`src/rtl/mem_arbiter.sv`:
```
`timescale 1ns/1ps
`default_nettype none
// ============================================================================
// Module      : mem_arbiter
// Description : Two-port arbiter/sequencer for the single shared memory port
//               of the multicycle CPU. Serialises instruction-fetch and data
//               (load/store) requests onto a variable-latency memory, returns
//               a one-cycle ack with registered read data, and aborts any
//               transaction the memory never completes (watchdog).
//               Optional feature macro: ARB_ROUND_ROBIN_EN
//                 defined   -> ties alternate between ports (round robin)
//                 undefined -> data port wins every tie
// Revision    : 1.0 - initial release
// ============================================================================
module mem_arbiter #(
  parameter int WORD_W  = 16,
  parameter int TIMEOUT = 255
) (
  input  logic              clk,
  input  logic              reset_n,
  input  logic              i_req,
  input  logic [WORD_W-1:0] i_addr,
  output logic              i_ack,
  output logic [WORD_W-1:0] i_data,
  input  logic              d_req,
  input  logic              d_we,
  input  logic [WORD_W-1:0] d_addr,
  input  logic [WORD_W-1:0] d_wdata,
  output logic              d_ack,
  output logic [WORD_W-1:0] d_rdata,
  output logic              err,
  output logic              mem_read,
  output logic              mem_write,
  output logic [WORD_W-1:0] mem_addr,
  output logic [WORD_W-1:0] mem_wdata,
  input  logic [WORD_W-1:0] mem_rdata,
  input  logic              mem_ready,
  output logic              busy
);

  // Counter wide enough to hold TIMEOUT; one extra bit on the incremented value
  localparam int              CNT_W     = (TIMEOUT > 1) ? $clog2(TIMEOUT + 1) : 1;
  localparam logic [CNT_W:0]  c_TIMEOUT = TIMEOUT[CNT_W:0];
  localparam logic            c_FETCH   = 1'b0;
  localparam logic            c_DATA    = 1'b1;

  typedef enum logic [1:0] {
    S_IDLE = 2'd0,
    S_BUSY = 2'd1,
    S_RESP = 2'd2
  } state_t;

  state_t             r_state, w_state_nx;
  logic               r_grant, w_grant_nx;
  logic               r_we, w_we_nx;
  logic [CNT_W-1:0]   r_cnt, w_cnt_nx;
  logic [CNT_W:0]     w_cnt_inc;
  logic               w_timeout;
  logic               w_done;
  logic               w_pick;
  logic               w_read_nx, w_write_nx;
  logic [WORD_W-1:0]  w_addr_nx, w_wdata_nx, w_i_data_nx, w_d_rdata_nx;
  logic               w_i_ack_nx, w_d_ack_nx, w_err_nx, w_busy_nx;
`ifdef ARB_ROUND_ROBIN_EN
  logic               r_last_grant, w_last_nx;
`endif

  assign w_cnt_inc = {1'b0, r_cnt} + {{CNT_W{1'b0}}, 1'b1};
  // Abort on the BUSY cycle whose increment would reach TIMEOUT, so the ack
  // lands in cycle TIMEOUT+1 counting the request cycle as cycle 0.
  assign w_timeout = (TIMEOUT != 0) && !mem_ready && (w_cnt_inc == c_TIMEOUT);
  assign w_done    = mem_ready || w_timeout;

  // Port selection in IDLE: a lone request wins outright; ties go by config
`ifdef ARB_ROUND_ROBIN_EN
  assign w_pick = (i_req && d_req) ? ~r_last_grant : d_req;
`else
  assign w_pick = d_req;
`endif

  // Next-state and next-output logic; everything defaults to hold
  always_comb begin
    w_state_nx   = r_state;
    w_grant_nx   = r_grant;
    w_we_nx      = r_we;
    w_cnt_nx     = r_cnt;
    w_read_nx    = mem_read;
    w_write_nx   = mem_write;
    w_addr_nx    = mem_addr;
    w_wdata_nx   = mem_wdata;
    w_i_data_nx  = i_data;
    w_d_rdata_nx = d_rdata;
    w_i_ack_nx   = 1'b0;
    w_d_ack_nx   = 1'b0;
    w_err_nx     = 1'b0;
    w_busy_nx    = busy;
`ifdef ARB_ROUND_ROBIN_EN
    w_last_nx    = r_last_grant;
`endif
    case (r_state)
      S_IDLE: begin
        if (i_req || d_req) begin
          w_grant_nx = w_pick;
          w_addr_nx  = (w_pick == c_DATA) ? d_addr : i_addr;
          if (w_pick == c_DATA) begin
            w_wdata_nx = d_wdata;
            w_we_nx    = d_we;
          end
          w_read_nx  = (w_pick == c_FETCH) || !d_we;
          w_write_nx = (w_pick == c_DATA) && d_we;
          w_cnt_nx   = '0;
          w_busy_nx  = 1'b1;
          w_state_nx = S_BUSY;
        end
      end
      S_BUSY: begin
        if (!mem_ready) begin
          w_cnt_nx = w_cnt_inc[CNT_W-1:0];
        end
        if (w_done) begin
          w_read_nx  = 1'b0;
          w_write_nx = 1'b0;
          w_err_nx   = !mem_ready;
          w_i_ack_nx = (r_grant == c_FETCH);
          w_d_ack_nx = (r_grant == c_DATA);
          if (r_grant == c_FETCH) begin
            w_i_data_nx = mem_ready ? mem_rdata : {WORD_W{1'b1}};
          end else if (!mem_ready) begin
            w_d_rdata_nx = {WORD_W{1'b1}};
          end else if (!r_we) begin
            w_d_rdata_nx = mem_rdata;
          end
          w_state_nx = S_RESP;
        end
      end
      S_RESP: begin
        w_busy_nx  = 1'b0;
        w_state_nx = S_IDLE;
`ifdef ARB_ROUND_ROBIN_EN
        w_last_nx  = r_grant;
`endif
      end
      default: begin
        w_busy_nx  = 1'b0;
        w_state_nx = S_IDLE;
      end
    endcase
  end

  // State and registered outputs; reset drops the strobes immediately
  always_ff @(posedge clk or negedge reset_n) begin
    if (!reset_n) begin
      r_state      <= S_IDLE;
      r_grant      <= c_FETCH;
      r_we         <= 1'b0;
      r_cnt        <= '0;
      mem_read     <= 1'b0;
      mem_write    <= 1'b0;
      mem_addr     <= '0;
      mem_wdata    <= '0;
      i_data       <= '0;
      d_rdata      <= '0;
      i_ack        <= 1'b0;
      d_ack        <= 1'b0;
      err          <= 1'b0;
      busy         <= 1'b0;
`ifdef ARB_ROUND_ROBIN_EN
      r_last_grant <= c_FETCH;
`endif
    end else begin
      r_state      <= w_state_nx;
      r_grant      <= w_grant_nx;
      r_we         <= w_we_nx;
      r_cnt        <= w_cnt_nx;
      mem_read     <= w_read_nx;
      mem_write    <= w_write_nx;
      mem_addr     <= w_addr_nx;
      mem_wdata    <= w_wdata_nx;
      i_data       <= w_i_data_nx;
      d_rdata      <= w_d_rdata_nx;
      i_ack        <= w_i_ack_nx;
      d_ack        <= w_d_ack_nx;
      err          <= w_err_nx;
      busy         <= w_busy_nx;
`ifdef ARB_ROUND_ROBIN_EN
      r_last_grant <= w_last_nx;
`endif
    end
  end

endmodule
`default_nettype wire

```
`config.mk`:
```
export PLATFORM = asap7
export DESIGN_NAME = mem_arbiter
export DESIGN_NICKNAME = d
export VERILOG_FILES = /design/src/rtl/mem_arbiter.sv
export SDC_FILE = /design/constraint.sdc
export NUM_CORES = 1
export LEC_CHECK = 0
export BUFFER_PORTS_ARGS = -buffer_cell BUFx2_ASAP7_75t_R
export CAP_MARGIN = 30
export CORE_MARGIN = 1
export CORE_UTILIZATION = 42
export CORNER = TC
export DETAILED_ROUTE_END_ITERATION = 8
export GPL_TIMING_DRIVEN = 0
export PLACE_DENSITY = 0.65
export SYNTH_ARGS = -nofsm -noshare
export SYNTH_HDL_FRONTEND = slang
export SYNTH_SLANG_ARGS = --single-unit
```
`constraint.sdc`:
```
# times in ps, capacitances in fF
create_clock -name clk -period 290 [get_ports clk]
set_input_delay 58 -clock clk [delete_from_list [all_inputs] [get_ports clk]]
set_output_delay 58 -clock clk [all_outputs]
set_load 1 [all_outputs]
```
=== Word level (Yosys, flattened, before mapping) ===
Index checks and enable logic that the tools add are counted.

* Output and inout bits: 70
* Bits in latches: 0
* Bits in writable memories: 0
* Flip-flop bits (word level): 82
* Logic and storage cells: 64
* Memories: 0
* Input port bits: 70
* ROM bits: 0

* Bitwise gates (word level): 3
* $lt $le $gt $ge: 0
* $mul: 0
* Equal/unequal tests: 6
* $add $sub $neg: 1
* Shifts and indexed selects: 0
* Reductions and logical operators: 17
* Divide/modulo/power cells: 0
* Multiplexer cells: 23

{| class="wikitable"
|+ Operator list
! kind !! number
|-
| $mux 16 || 4
|-
| $mux 8 || 2
|-
| $pmux 8 s2 || 1
|-
| $reduce_and 3->1 || 4
|-
| $mux 1 || 10
|-
| $add 8x1->9 const B || 1
|-
| $eq 9x8->1 const B || 1
|-
| $ne 2x2->1 const B || 4
|-
| $pmux 1 s2 || 3
|-
| $reduce_and 2->1 || 3
|-
| $mux 2 || 2
|-
| $pmux 2 s2 || 1
|-
| $reduce_and 4->1 || 1
|-
| $logic_or 1x1->1 || 3
|-
| $not 1->1 || 3
|-
| $eq 2x1->1 const B || 1
|-
| $logic_and 1x1->1 || 2
|-
| $logic_not 1->1 || 2
|-
| $logic_not 2->1 || 1
|-
| $reduce_bool 2->1 || 1
|}

=== Logic depth before layout (Yosys ltp) ===
Gate-level depths: netlist of run 1.

* Depth in word-level cells: 6
* Gate-level depth with buffers: 6
* Mapped depth without buffers: 4

=== Worst setup path before layout of run 1 ===
No wires, ideal clock.

* Path type: reg2reg
* From: register r_cnt[2]
* To: register d_rdata[10]
* Setup slack: 13.5 ps
* Setup time: 23.5 ps
* Arrival time: 252.9 ps
* Buffers on the path: 1
* Stages on the path, launching flop included: 6
* Data required time: 266.5 ps
* Clock period less this slack: 276.5 ps
* Cells stage by stage: DFFASRHQNx1 OR4x1 OR5x1 AO211x2 BUFx12f AOI21x1

* Longest elaborated chain between the ends: 5

{| class="wikitable"
|+ Ends and longest elaborated chain
! item !! RTL line !! text
|-
| from (decl) || 56 || <nowiki>logic [CNT_W-1:0] r_cnt, w_cnt_nx;</nowiki>
|-
| from (signal assigned) || 174 || <nowiki>r_cnt <= w_cnt_nx;</nowiki>
|-
| $add 8x1->9 || 68 || <nowiki>assign w_cnt_inc = {1'b0, r_cnt} + {{CNT_W{1'b0}}, 1'b1};</nowiki>
|-
| $eq 9x8->1 || 71 || <nowiki>assign w_timeout = (TIMEOUT != 0) && !mem_ready && (w_cnt_inc == c_TIMEOUT);</nowiki>
|-
| $logic_and 1x1->1 || 71 ||
|-
| $logic_or 1x1->1 || 72 || <nowiki>assign w_done = mem_ready || w_timeout;</nowiki>
|-
| $reduce_and 4->1 (no source line) || n/a ||
|-
| to (signal assigned) || 180 || <nowiki>d_rdata <= w_d_rdata_nx;</nowiki>
|-
| to (decl) || 30 || <nowiki>output logic [WORD_W-1:0] d_rdata,</nowiki>
|}

Every way passes these cells.
A chain may end at the register's enable or synchronous reset.

=== Final worst setup path of run 1 ===
* From: register r_cnt[2]
* To: register i_data[4]

* Longest elaborated chain between the ends: 5

{| class="wikitable"
|+ Ends and longest elaborated chain
! item !! RTL line !! text
|-
| $add 8x1->9 || 68 ||
|-
| $eq 9x8->1 || 71 ||
|-
| $logic_and 1x1->1 || 71 ||
|-
| $logic_or 1x1->1 || 72 ||
|-
| $reduce_and 3->1 (no source line) || n/a ||
|-
| to (signal assigned) || 179 || <nowiki>i_data <= w_i_data_nx;</nowiki>
|-
| to (decl) || 24 || <nowiki>output logic [WORD_W-1:0] i_data,</nowiki>
|}

Every way passes these cells.

==> flow_summary.toml, run 1 <==
[place]
post-place-cells = 728
portBuffers = 138
gp_congestion = 0.539
dp_hpwl_um = 984

[global_routing]
overflow = 0
grt_pass1_vias = 4398
track_usage = 0.0822
grt_pass1_wl_um = 2050
grt_max_degree = 43

[sta]
tightest_slew_ps = 152
setup_tns_ps = 0
period_minus_slack_ps = 282
skew_ps = 3.77
setup_viol_count_final = 0
period_share = 0.974
final_max_slew_viol_count = 0
rsz0062_at_grt = "false"
hold-worst-slack_ps = 11.5
fmaxAchievable_mhz = 3540
maxSlewHeadroom = 0.527
hold_viol_final = 0

[floorplanning]
die_x_um = 14.0
dieArea_um2 = 195
rows = 43
die_height_um = 14.0
core_area_um2 = 138
io_pins = 140
initial_core_util = 0.435

[drt]
dr_wl_m4_um = 165
wl_m2_um = 471
routed.top_layer = "M5"
m3_length_um = 577
vias = 4532
routedWlPerCell_um = 1.70
drtIter0Drc = 106
drt_first_pass_iters = 4
vias_per_cell = 6.05
antenna_left = 0
drc = 0
totalWireLength_um = 1280

[cts]
cts_tree = "built"
clk_path_buf_depth = 2
cts_made_buffers = 9
cts.clk_slew.worst_paths_ps = 26
clock-sinks = 82
clockRootBuffer = "BUFx4"
htree_levels = 3
cts_resized = 0
clock_latency_ps = 65

[worst_setup_path]
cp-start-kind = "flop"
crit_required_ps = 336
crit_fanout = 10
arrival_ps = 329
end_kind = "flop"
critical_path_class = "reg2reg"

[pwr]
p_leak_nw = 52.4
total_power_mw = 1.49
vdd_drop_max_mv = 6.57
power.density_nw_per_um2 = 19000

[final_layout]
final_cell_mix = "157 x BUFx2, 113 x INVx1, 82 x DFFASRHQNx1, 82 x TIEHIx1, 35 x AND2x2"
layout.cells.non_filler = 749
area_growth_pct = 31.3
final_common_cell = "BUFx2"
fillers = 775
layout-drive-gt1-share = 0.365
final_nets = 728
diodes = 0
fin_util = 0.571

[synthesis]
synth.ff_latch_count = 82
synth_cells = 422
syn-cell-area_um2 = 60.0
synthDistinctLibCells = 28
synth_area_per_cell_um2 = 0.142
ys_seq_area_frac = 0.518
ys_warn_count = 1

[min_path]
hp-class = "in2reg"

[outcome]
status = "finished, final reports clean"

[job]
maxCapViolCount = 0
[cell usage after synthesis]
cell / instances / area, um^2
AOI221x1: 15 / 3.06
OAI21x1: 7 / 0.816
OR5x1: 3 / 0.350
XOR2x2: 1 / 0.160
BUFx12f: 1 / 0.262
AOI21x1: 33 / 3.85
AO21x1: 24 / 2.10
AND2x4: 1 / 0.146
OA211x2: 18 / 2.10
NOR2x1: 7 / 0.612
AND4x1: 3 / 0.306
AO32x1: 1 / 0.117
DFFASRHQNx1: 82 / 31.1
AO31x2: 1 / 0.233
OR3x1: 5 / 0.437
BUFx3: 1 / 0.0875
AO211x2: 1 / 0.233
AND2x2: 35 / 3.06
BUFx2: 19 / 1.39
AND3x1: 22 / 1.92
TIEHIx1: 1 / 0.0437
NAND2x1: 20 / 1.75
OR4x1: 3 / 0.306
INVx1: 113 / 4.94
BUFx6f: 1 / 0.146
OR2x2: 1 / 0.0875
AOI211x1: 1 / 0.175
OA21x2: 2 / 0.204
[worst paths after layout]
kind                                    startpoint                         to  slack [ps]  cells past startpoint
max                           r_cnt[2]$_DFFE_PN0P_      i_data[4]$_DFFE_PN0P_           8                      5
min                                    d_wdata[10]  mem_wdata[10]$_DFFE_PN0P_          12                      2
max reg2reg                   r_cnt[2]$_DFFE_PN0P_      i_data[4]$_DFFE_PN0P_           8                      5
min reg2reg                d_rdata[10]$_DFFE_PN0P_    d_rdata[10]$_DFFE_PN0P_          56                      1
max in group asynchronous                  reset_n      i_data[2]$_DFFE_PN0P_         160                      3
min in group asynchronous                  reset_n    mem_addr[7]$_DFFE_PN0P_          15                      2
[flip-flops by register name, indices dropped and copies added, names as in the netlist, 2 cells and up]
name and flops:
r_state 2, i_data 16, d_rdata 16, mem_wdata 16
mem_addr 16, r_cnt 8
[cells by family after synthesis]
family | Yosys count | share of synthesized area
buf+inv | 135 | 0.114
other cells | 1 | 0.000729
simple gates | 100 | 0.150
xor+xnor | 1 | 0.00267
compound gates | 103 | 0.215
flops | 82 | 0.518
[power breakdown]
| group | leakage (nW) | switching [mW] | internal (mW) |
|---|---|---|---|
| sequential | 14.1 | 0.102 | 0.515 |
| combinational | 36.1 | 0.329 | 0.337 |
| clock | 2.13 | 0.122 | 0.0903 |
| total | 52.4 | 0.552 | 0.942 |
[critical path, cell delays in order, from the launching register on]
cell	delay, ps
DFFASRHQNx1	77
OR4x1	43
OR5x1	60
AND2x4	37
BUFx6f	26
AOI221x1	19
[through the flow]
step | setup WS (ps) | instance area [um^2]
floorplan | 13.5 | 63.5
global placement | -4.55 | 76.1
detailed placement | -6.43 | 76.5
CTS | 1.01 | 78.4
global route | 1.49 | 78.8
finish | 7.56 | 78.8
[cell type report]
type	instances	area (um^2)	area share
Inverter	113	4.94	0.0628
Clock inverter	5	0.437	0.00555
Tie cell	82	3.59	0.0455
Sequential cell	82	31.1	0.395
Clock buffer	11	1.30	0.0165
Buffer	22	1.88	0.0239
Multi-Input combinational cell	204	22.0	0.280
Tap cell	86	2.51	0.0318
Timing Repair Buffer	144	11.0	0.140
[routing by layer]
layer,vias to the layer above,track usage
M6,0,0
M3,281,0.152
M2,2454,0.176
M7,-,0
M4,70,0.0474
M1,1727,-
M5,0,0.0326
[repair_timing]
action | CTS | global route
hold endpoints to repair | 0 | 1
hold buffers | 0 | 1
endpoints found under the setup margin | 10 | 10
pin swaps | 0 | 1
setup buffers | 1 | 3
No activity file was read; power rests on OpenSTA's default activity.
==> run 2, diff against run 1 <==
PLACE_DENSITY = unset   (was 0.65)
PLACE_DENSITY_LB_ADDON = 0.3   (was unset)
==> run 2 against run 1 <==
  * Global-route usage is 0.15 points lower
  * Final cell count is 0.13% lower
  * Worst setup slack better by 3.6 ps
  * Die area did not move
  * Count of clock-buffer cells in the layout increased by 1
  * Flip-flop and latch count did not move
  * Combinational power about the same
  * Utilization shrank 0.12 points
  * Routed wire length is 2.0% lower
  * First-iteration DRC count is 30% lower
  * Worst hold slack lost 4.5 ps
==> flow_summary.toml, run 2 (synthesis gave the netlist of run 1 again) <==
[drt]
drt_first_pass_iters = 4
vias_per_cell = 6.06
vias = 4531
antenna_left = 0
totalWireLength_um = 1250
routedWlPerCell_um = 1.67
drtIter0Drc = 74
drc = 0

[cts]
cts_resized = 0
cts_tree = "built"
htree_levels = 3
cts.clk_slew.worst_paths_ps = 25
clock-sinks = 82
clockRootBuffer = "BUFx4"
clock_latency_ps = 64
clk_path_buf_depth = 2
cts_made_buffers = 9

[global_routing]
grt_pass1_wl_um = 2020
track_usage = 0.0807
overflow = 0
grt_pass1_vias = 4429
grt_max_degree = 44

[worst_setup_path]
arrival_ps = 335
r2r_slack_ps = 11
cp-start-kind = "flop"
reg2reg_to = "i_data[2]$_DFFE_PN0P_"
crit_required_ps = 347
r2r-start = "r_state[0]$_DFFE_PN0P_"
slowest_delay_ps = 85
end_kind = "flop"
crit_fanout = 10
path_cells = "INVx1 > AND2x2 > AND3x1 > BUFx2 > BUFx3 > AOI221x1"
reg2reg_depth = 6
slowest_stage = "DFFASRHQNx1"
critical_path_class = "reg2reg"

[sta]
setup_tns_ps = 0
rsz0062_at_grt = "false"
fin_ws_ps = 11.1
maxSlewHeadroom = 0.547
period_share = 0.962
skew_ps = 4.23
fmaxAchievable_mhz = 3590
hold_viol_final = 0
setup_viol_count_final = 0
period_minus_slack_ps = 279
tightest_slew_ps = 145
final_max_slew_viol_count = 0

[pwr]
vdd_drop_max_mv = 6.49
p_leak_nw = 52.1
total_power_mw = 1.48
power.density_nw_per_um2 = 18900

[floorplanning]
die_x_um = 14.0
initial_core_util = 0.435
rows = 43
die_height_um = 14.0
core_area_um2 = 138
dieArea_um2 = 195
io_pins = 140

[job]
maxCapViolCount = 0

[final_layout]
final_common_cell = "BUFx2"
layout-drive-gt1-share = 0.364
fillers = 766
diodes = 0
regArea_um2 = 31.1
final_cell_mix = "157 x BUFx2, 113 x INVx1, 82 x DFFASRHQNx1, 82 x TIEHIx1, 35 x AND2x2"
multiInputGateArea_um2 = 22.0
area_growth_pct = 31.0
final_nets = 727

[outcome]
status = "finished, final reports clean"

[place]
dp_slack_ps = -6.87
gp_congestion = 0.547
portBuffers = 138
dp_hpwl_um = 982

[min_path]
hp-class = "in2async"
run 2: changes by cell type in the layout (fill, tap and decap cells not counted), sizes merged:
cell,previous run,this run
INV,118,117
run 2: layer usage:
metal  GRT usage  wire length [um]
M7             0                 0
M6             0                 0
M5        0.0368                71
M4        0.0439               165
M3         0.149               567
M2         0.171               447
run 2: worst max-delay path, delay by kind of cell (launching register included):
family,cells,cell delay [ps]
buffers and inverters,3,104
AO/OA/AOI/OAI,1,23
flip-flops,1,85
AND/OR/NAND/NOR,2,56
run 2: layout make-up:
type                            instances  share of cell area
Tie cell                               82              0.0456
Timing Repair Buffer                  143               0.139
Sequential cell                        82               0.395
Buffer                                 22              0.0239
Multi-Input combinational cell        204               0.280
Clock buffer                           12              0.0171
Clock inverter                          4             0.00390
Tap cell                               86              0.0319
Inverter                              113              0.0629
run 2: where the power goes:
group,switching [mW],internal (mW),leakage (nW),total (mW)
sequential,0.102,0.515,14.1,0.618
combinational,0.329,0.336,36.0,0.666
clock,0.113,0.0879,1.95,0.201
run 2: worst max path at each step:
stage	slack (ps)	cells past startpoint	end	start
finish	11	6	i_data[2]$_DFFE_PN0P_	r_state[0]$_DFFE_PN0P_
global placement	-7	5	d_rdata[6]$_DFFE_PN0P_	r_cnt[2]$_DFFE_PN0P_
detailed placement	-7	5	d_rdata[7]$_DFFE_PN0P_	r_cnt[2]$_DFFE_PN0P_
floorplan	14	5	d_rdata[10]$_DFFE_PN0P_	r_cnt[2]$_DFFE_PN0P_
CTS	5	5	i_data[1]$_DFFE_PN0P_	r_cnt[3]$_DFFE_PN0P_
global route	2	6	i_data[1]$_DFFE_PN0P_	r_state[0]$_DFFE_PN0P_
run 2: repair_timing:
item / in CTS / in global routing
endpoints found under the hold margin: 0 / 0
pin swaps: 0 / 1
setup endpoints to repair: 10 / 9
hold buffers: 0 / 0
setup buffers: 3 / 1
run 2: metrics by stage:
stage           util  hold WS [ps]  instances  area [um^2]
2_1_floorplan      -          36.8        503         63.5
3_3_place_gp   0.552          57.8        727         76.1
3_5_place_dp   0.555          57.9        728         76.5
4_1_cts        0.569          9.43        747         78.5
5_1_grt        0.570          7.75        748         78.6
6_report       0.570          7.01        748         78.6
==> run 3, diff against run 2 <==
CORE_ASPECT_RATIO = 1.5   (was unset)
CORE_UTILIZATION = 45   (was 42)
==> run 3 against run 2 <==
  * Die area is 5.2% lower
  * Sequential share of layout area is 0.49 points lower
  * Sequential power hardly changed
  * Global-route usage is 0.36 points higher
  * Critical endpoint is now i_data[1]$_DFFE_PN0P_
  * Largest cell class unchanged
  * Highest routed layer unchanged
==> flow_summary.toml, run 3 (synthesis gave the netlist of run 1 again) <==
[sta]
rsz0062_at_grt = "false"
setup_viol_count_final = 0
setup_tns_ps = 0
final_max_slew_viol_count = 0
fin_ws_ps = 8.17
hold_viol_final = 0
period_minus_slack_ps = 282
skew_ps = 3.74
maxSlewHeadroom = 0.799
fmaxAchievable_mhz = 3550
tightest_slew_ps = 64.2
period_share = 0.972

[min_path]
hp-class = "in2async"

[final_layout]
area_growth_pct = 32.7
final_cell_mix = "157 x BUFx2, 113 x INVx1, 82 x DFFASRHQNx1, 82 x TIEHIx1, 35 x AND2x2"
layout.cells.non_filler = 768
final_common_cell = "BUFx2"
layout-drive-gt1-share = 0.366
final_nets = 729
diodes = 0

[drt]
vias = 4499
totalWireLength_um = 1250
drtIter0Drc = 143
routedWlPerCell_um = 1.63
antenna_left = 0
drt_first_pass_iters = 3
vias_per_cell = 5.86
drc = 0

[floorplanning]
die_height_um = 16.1
io_pins = 140
initial_core_util = 0.455
dieArea_um2 = 184
core_area_um2 = 132
die_x_um = 11.4
rows = 52

[job]
maxCapViolCount = 0

[worst_setup_path]
reg2reg_depth = 6
end_kind = "flop"
crit_fanout = 10
cp-start-kind = "flop"
arrival_ps = 337
crit_required_ps = 345
critical_path_class = "reg2reg"

[global_routing]
overflow = 0
grt_max_degree = 37
track_usage = 0.0842
grt_pass1_wl_um = 2050
grt_pass1_vias = 4529

[pwr]
vdd_drop_max_mv = 4.58
p_leak_nw = 52.8
total_power_mw = 1.50
power.density_nw_per_um2 = 18900

[cts]
cts_tree = "built"
htree_levels = 3
clock_latency_ps = 64
clock-sinks = 82
clockRootBuffer = "BUFx4"
clk_path_buf_depth = 2
cts_made_buffers = 9
cts.clk_slew.worst_paths_ps = 26

[place]
dp_hpwl_um = 1010
portBuffers = 138
post-place-cells = 747
gp_congestion = 0.551
dp_slack_ps = -7.54

[outcome]
status = "finished, final reports clean"
[run 3: changes by cell type in the layout (fill, tap and decap cells not counted), sizes merged]
cell  previous run  this run
BUF            177       179
[run 3: worst paths after layout]
path,start,slack [ps],end
max,r_state[0]$_DFFE_PN0P_,8,i_data[1]$_DFFE_PN0P_
min,reset_n,3,d_rdata[8]$_DFFE_PN0P_
max reg2reg,r_state[0]$_DFFE_PN0P_,8,i_data[1]$_DFFE_PN0P_
min reg2reg,d_rdata[6]$_DFFE_PN0P_,56,d_rdata[6]$_DFFE_PN0P_
max in group asynchronous,reset_n,190,mem_wdata[10]$_DFFE_PN0P_
min in group clk,d_wdata[10],15,mem_wdata[10]$_DFFE_PN0P_
[run 3: repair_timing]
| action | 4_1_cts | 5_1_grt |
|---|---|---|
| resized for setup | 0 | 0 |
| setup buffers | 3 | 1 |
| hold buffers | 1 | 0 |
| pin swaps | 0 | 1 |
| endpoints found under the hold margin | 13 | 0 |
| setup endpoints to repair | 11 | 14 |
[run 3: routing by layer]
layer	GRT usage	vias to the layer above	part of all wire	routed length, um
M7	0	-	0	0
M6	0	0	0	0
M5	0.0325	0	0.050	63
M4	0.0399	68	0.11	135
M3	0.179	282	0.51	640
M2	0.161	2420	0.33	413
M1	-	1729	-	-
[run 3: worst max-delay path, stage by stage (launching register included)]
cell	delay (ps)
DFFASRHQNx1	87
INVx1	38
AND2x2	32
AND3x1	25
BUFx2	29
BUFx3	35
AOI221x1	24
[run 3: area by class of cell]
class                      instances  area, um^2
inverter                         113        4.94
timing repair buffer             145        11.1
tie                               82        3.59
buffer                            22        1.88
sequential                        82        31.1
multi-input combinational        204        22.0
clock inverter                     4       0.379
fill                             750        52.3
tap                              104        3.03
clock buffer                      12        1.50
[run 3: report_power, final]
group | leakage (nW) | internal, mW | switching, mW
sequential | 14.1 | 0.515 | 0.101
combinational | 36.3 | 0.335 | 0.329
clock | 2.39 | 0.104 | 0.120
total | 52.8 | 0.954 | 0.549
[run 3: through the flow]
stage / cell area (um^2) / hold WS [ps] / utilization
2_1_floorplan: 63.5 / 36.8 / -
3_3_place_gp: 76.6 / 57.9 / 0.581
3_5_place_dp: 77.3 / 57.9 / 0.586
4_1_cts: 79.5 / 1.67 / 0.603
5_1_grt: 79.6 / 0.944 / 0.603
6_report: 79.6 / 2.97 / 0.603
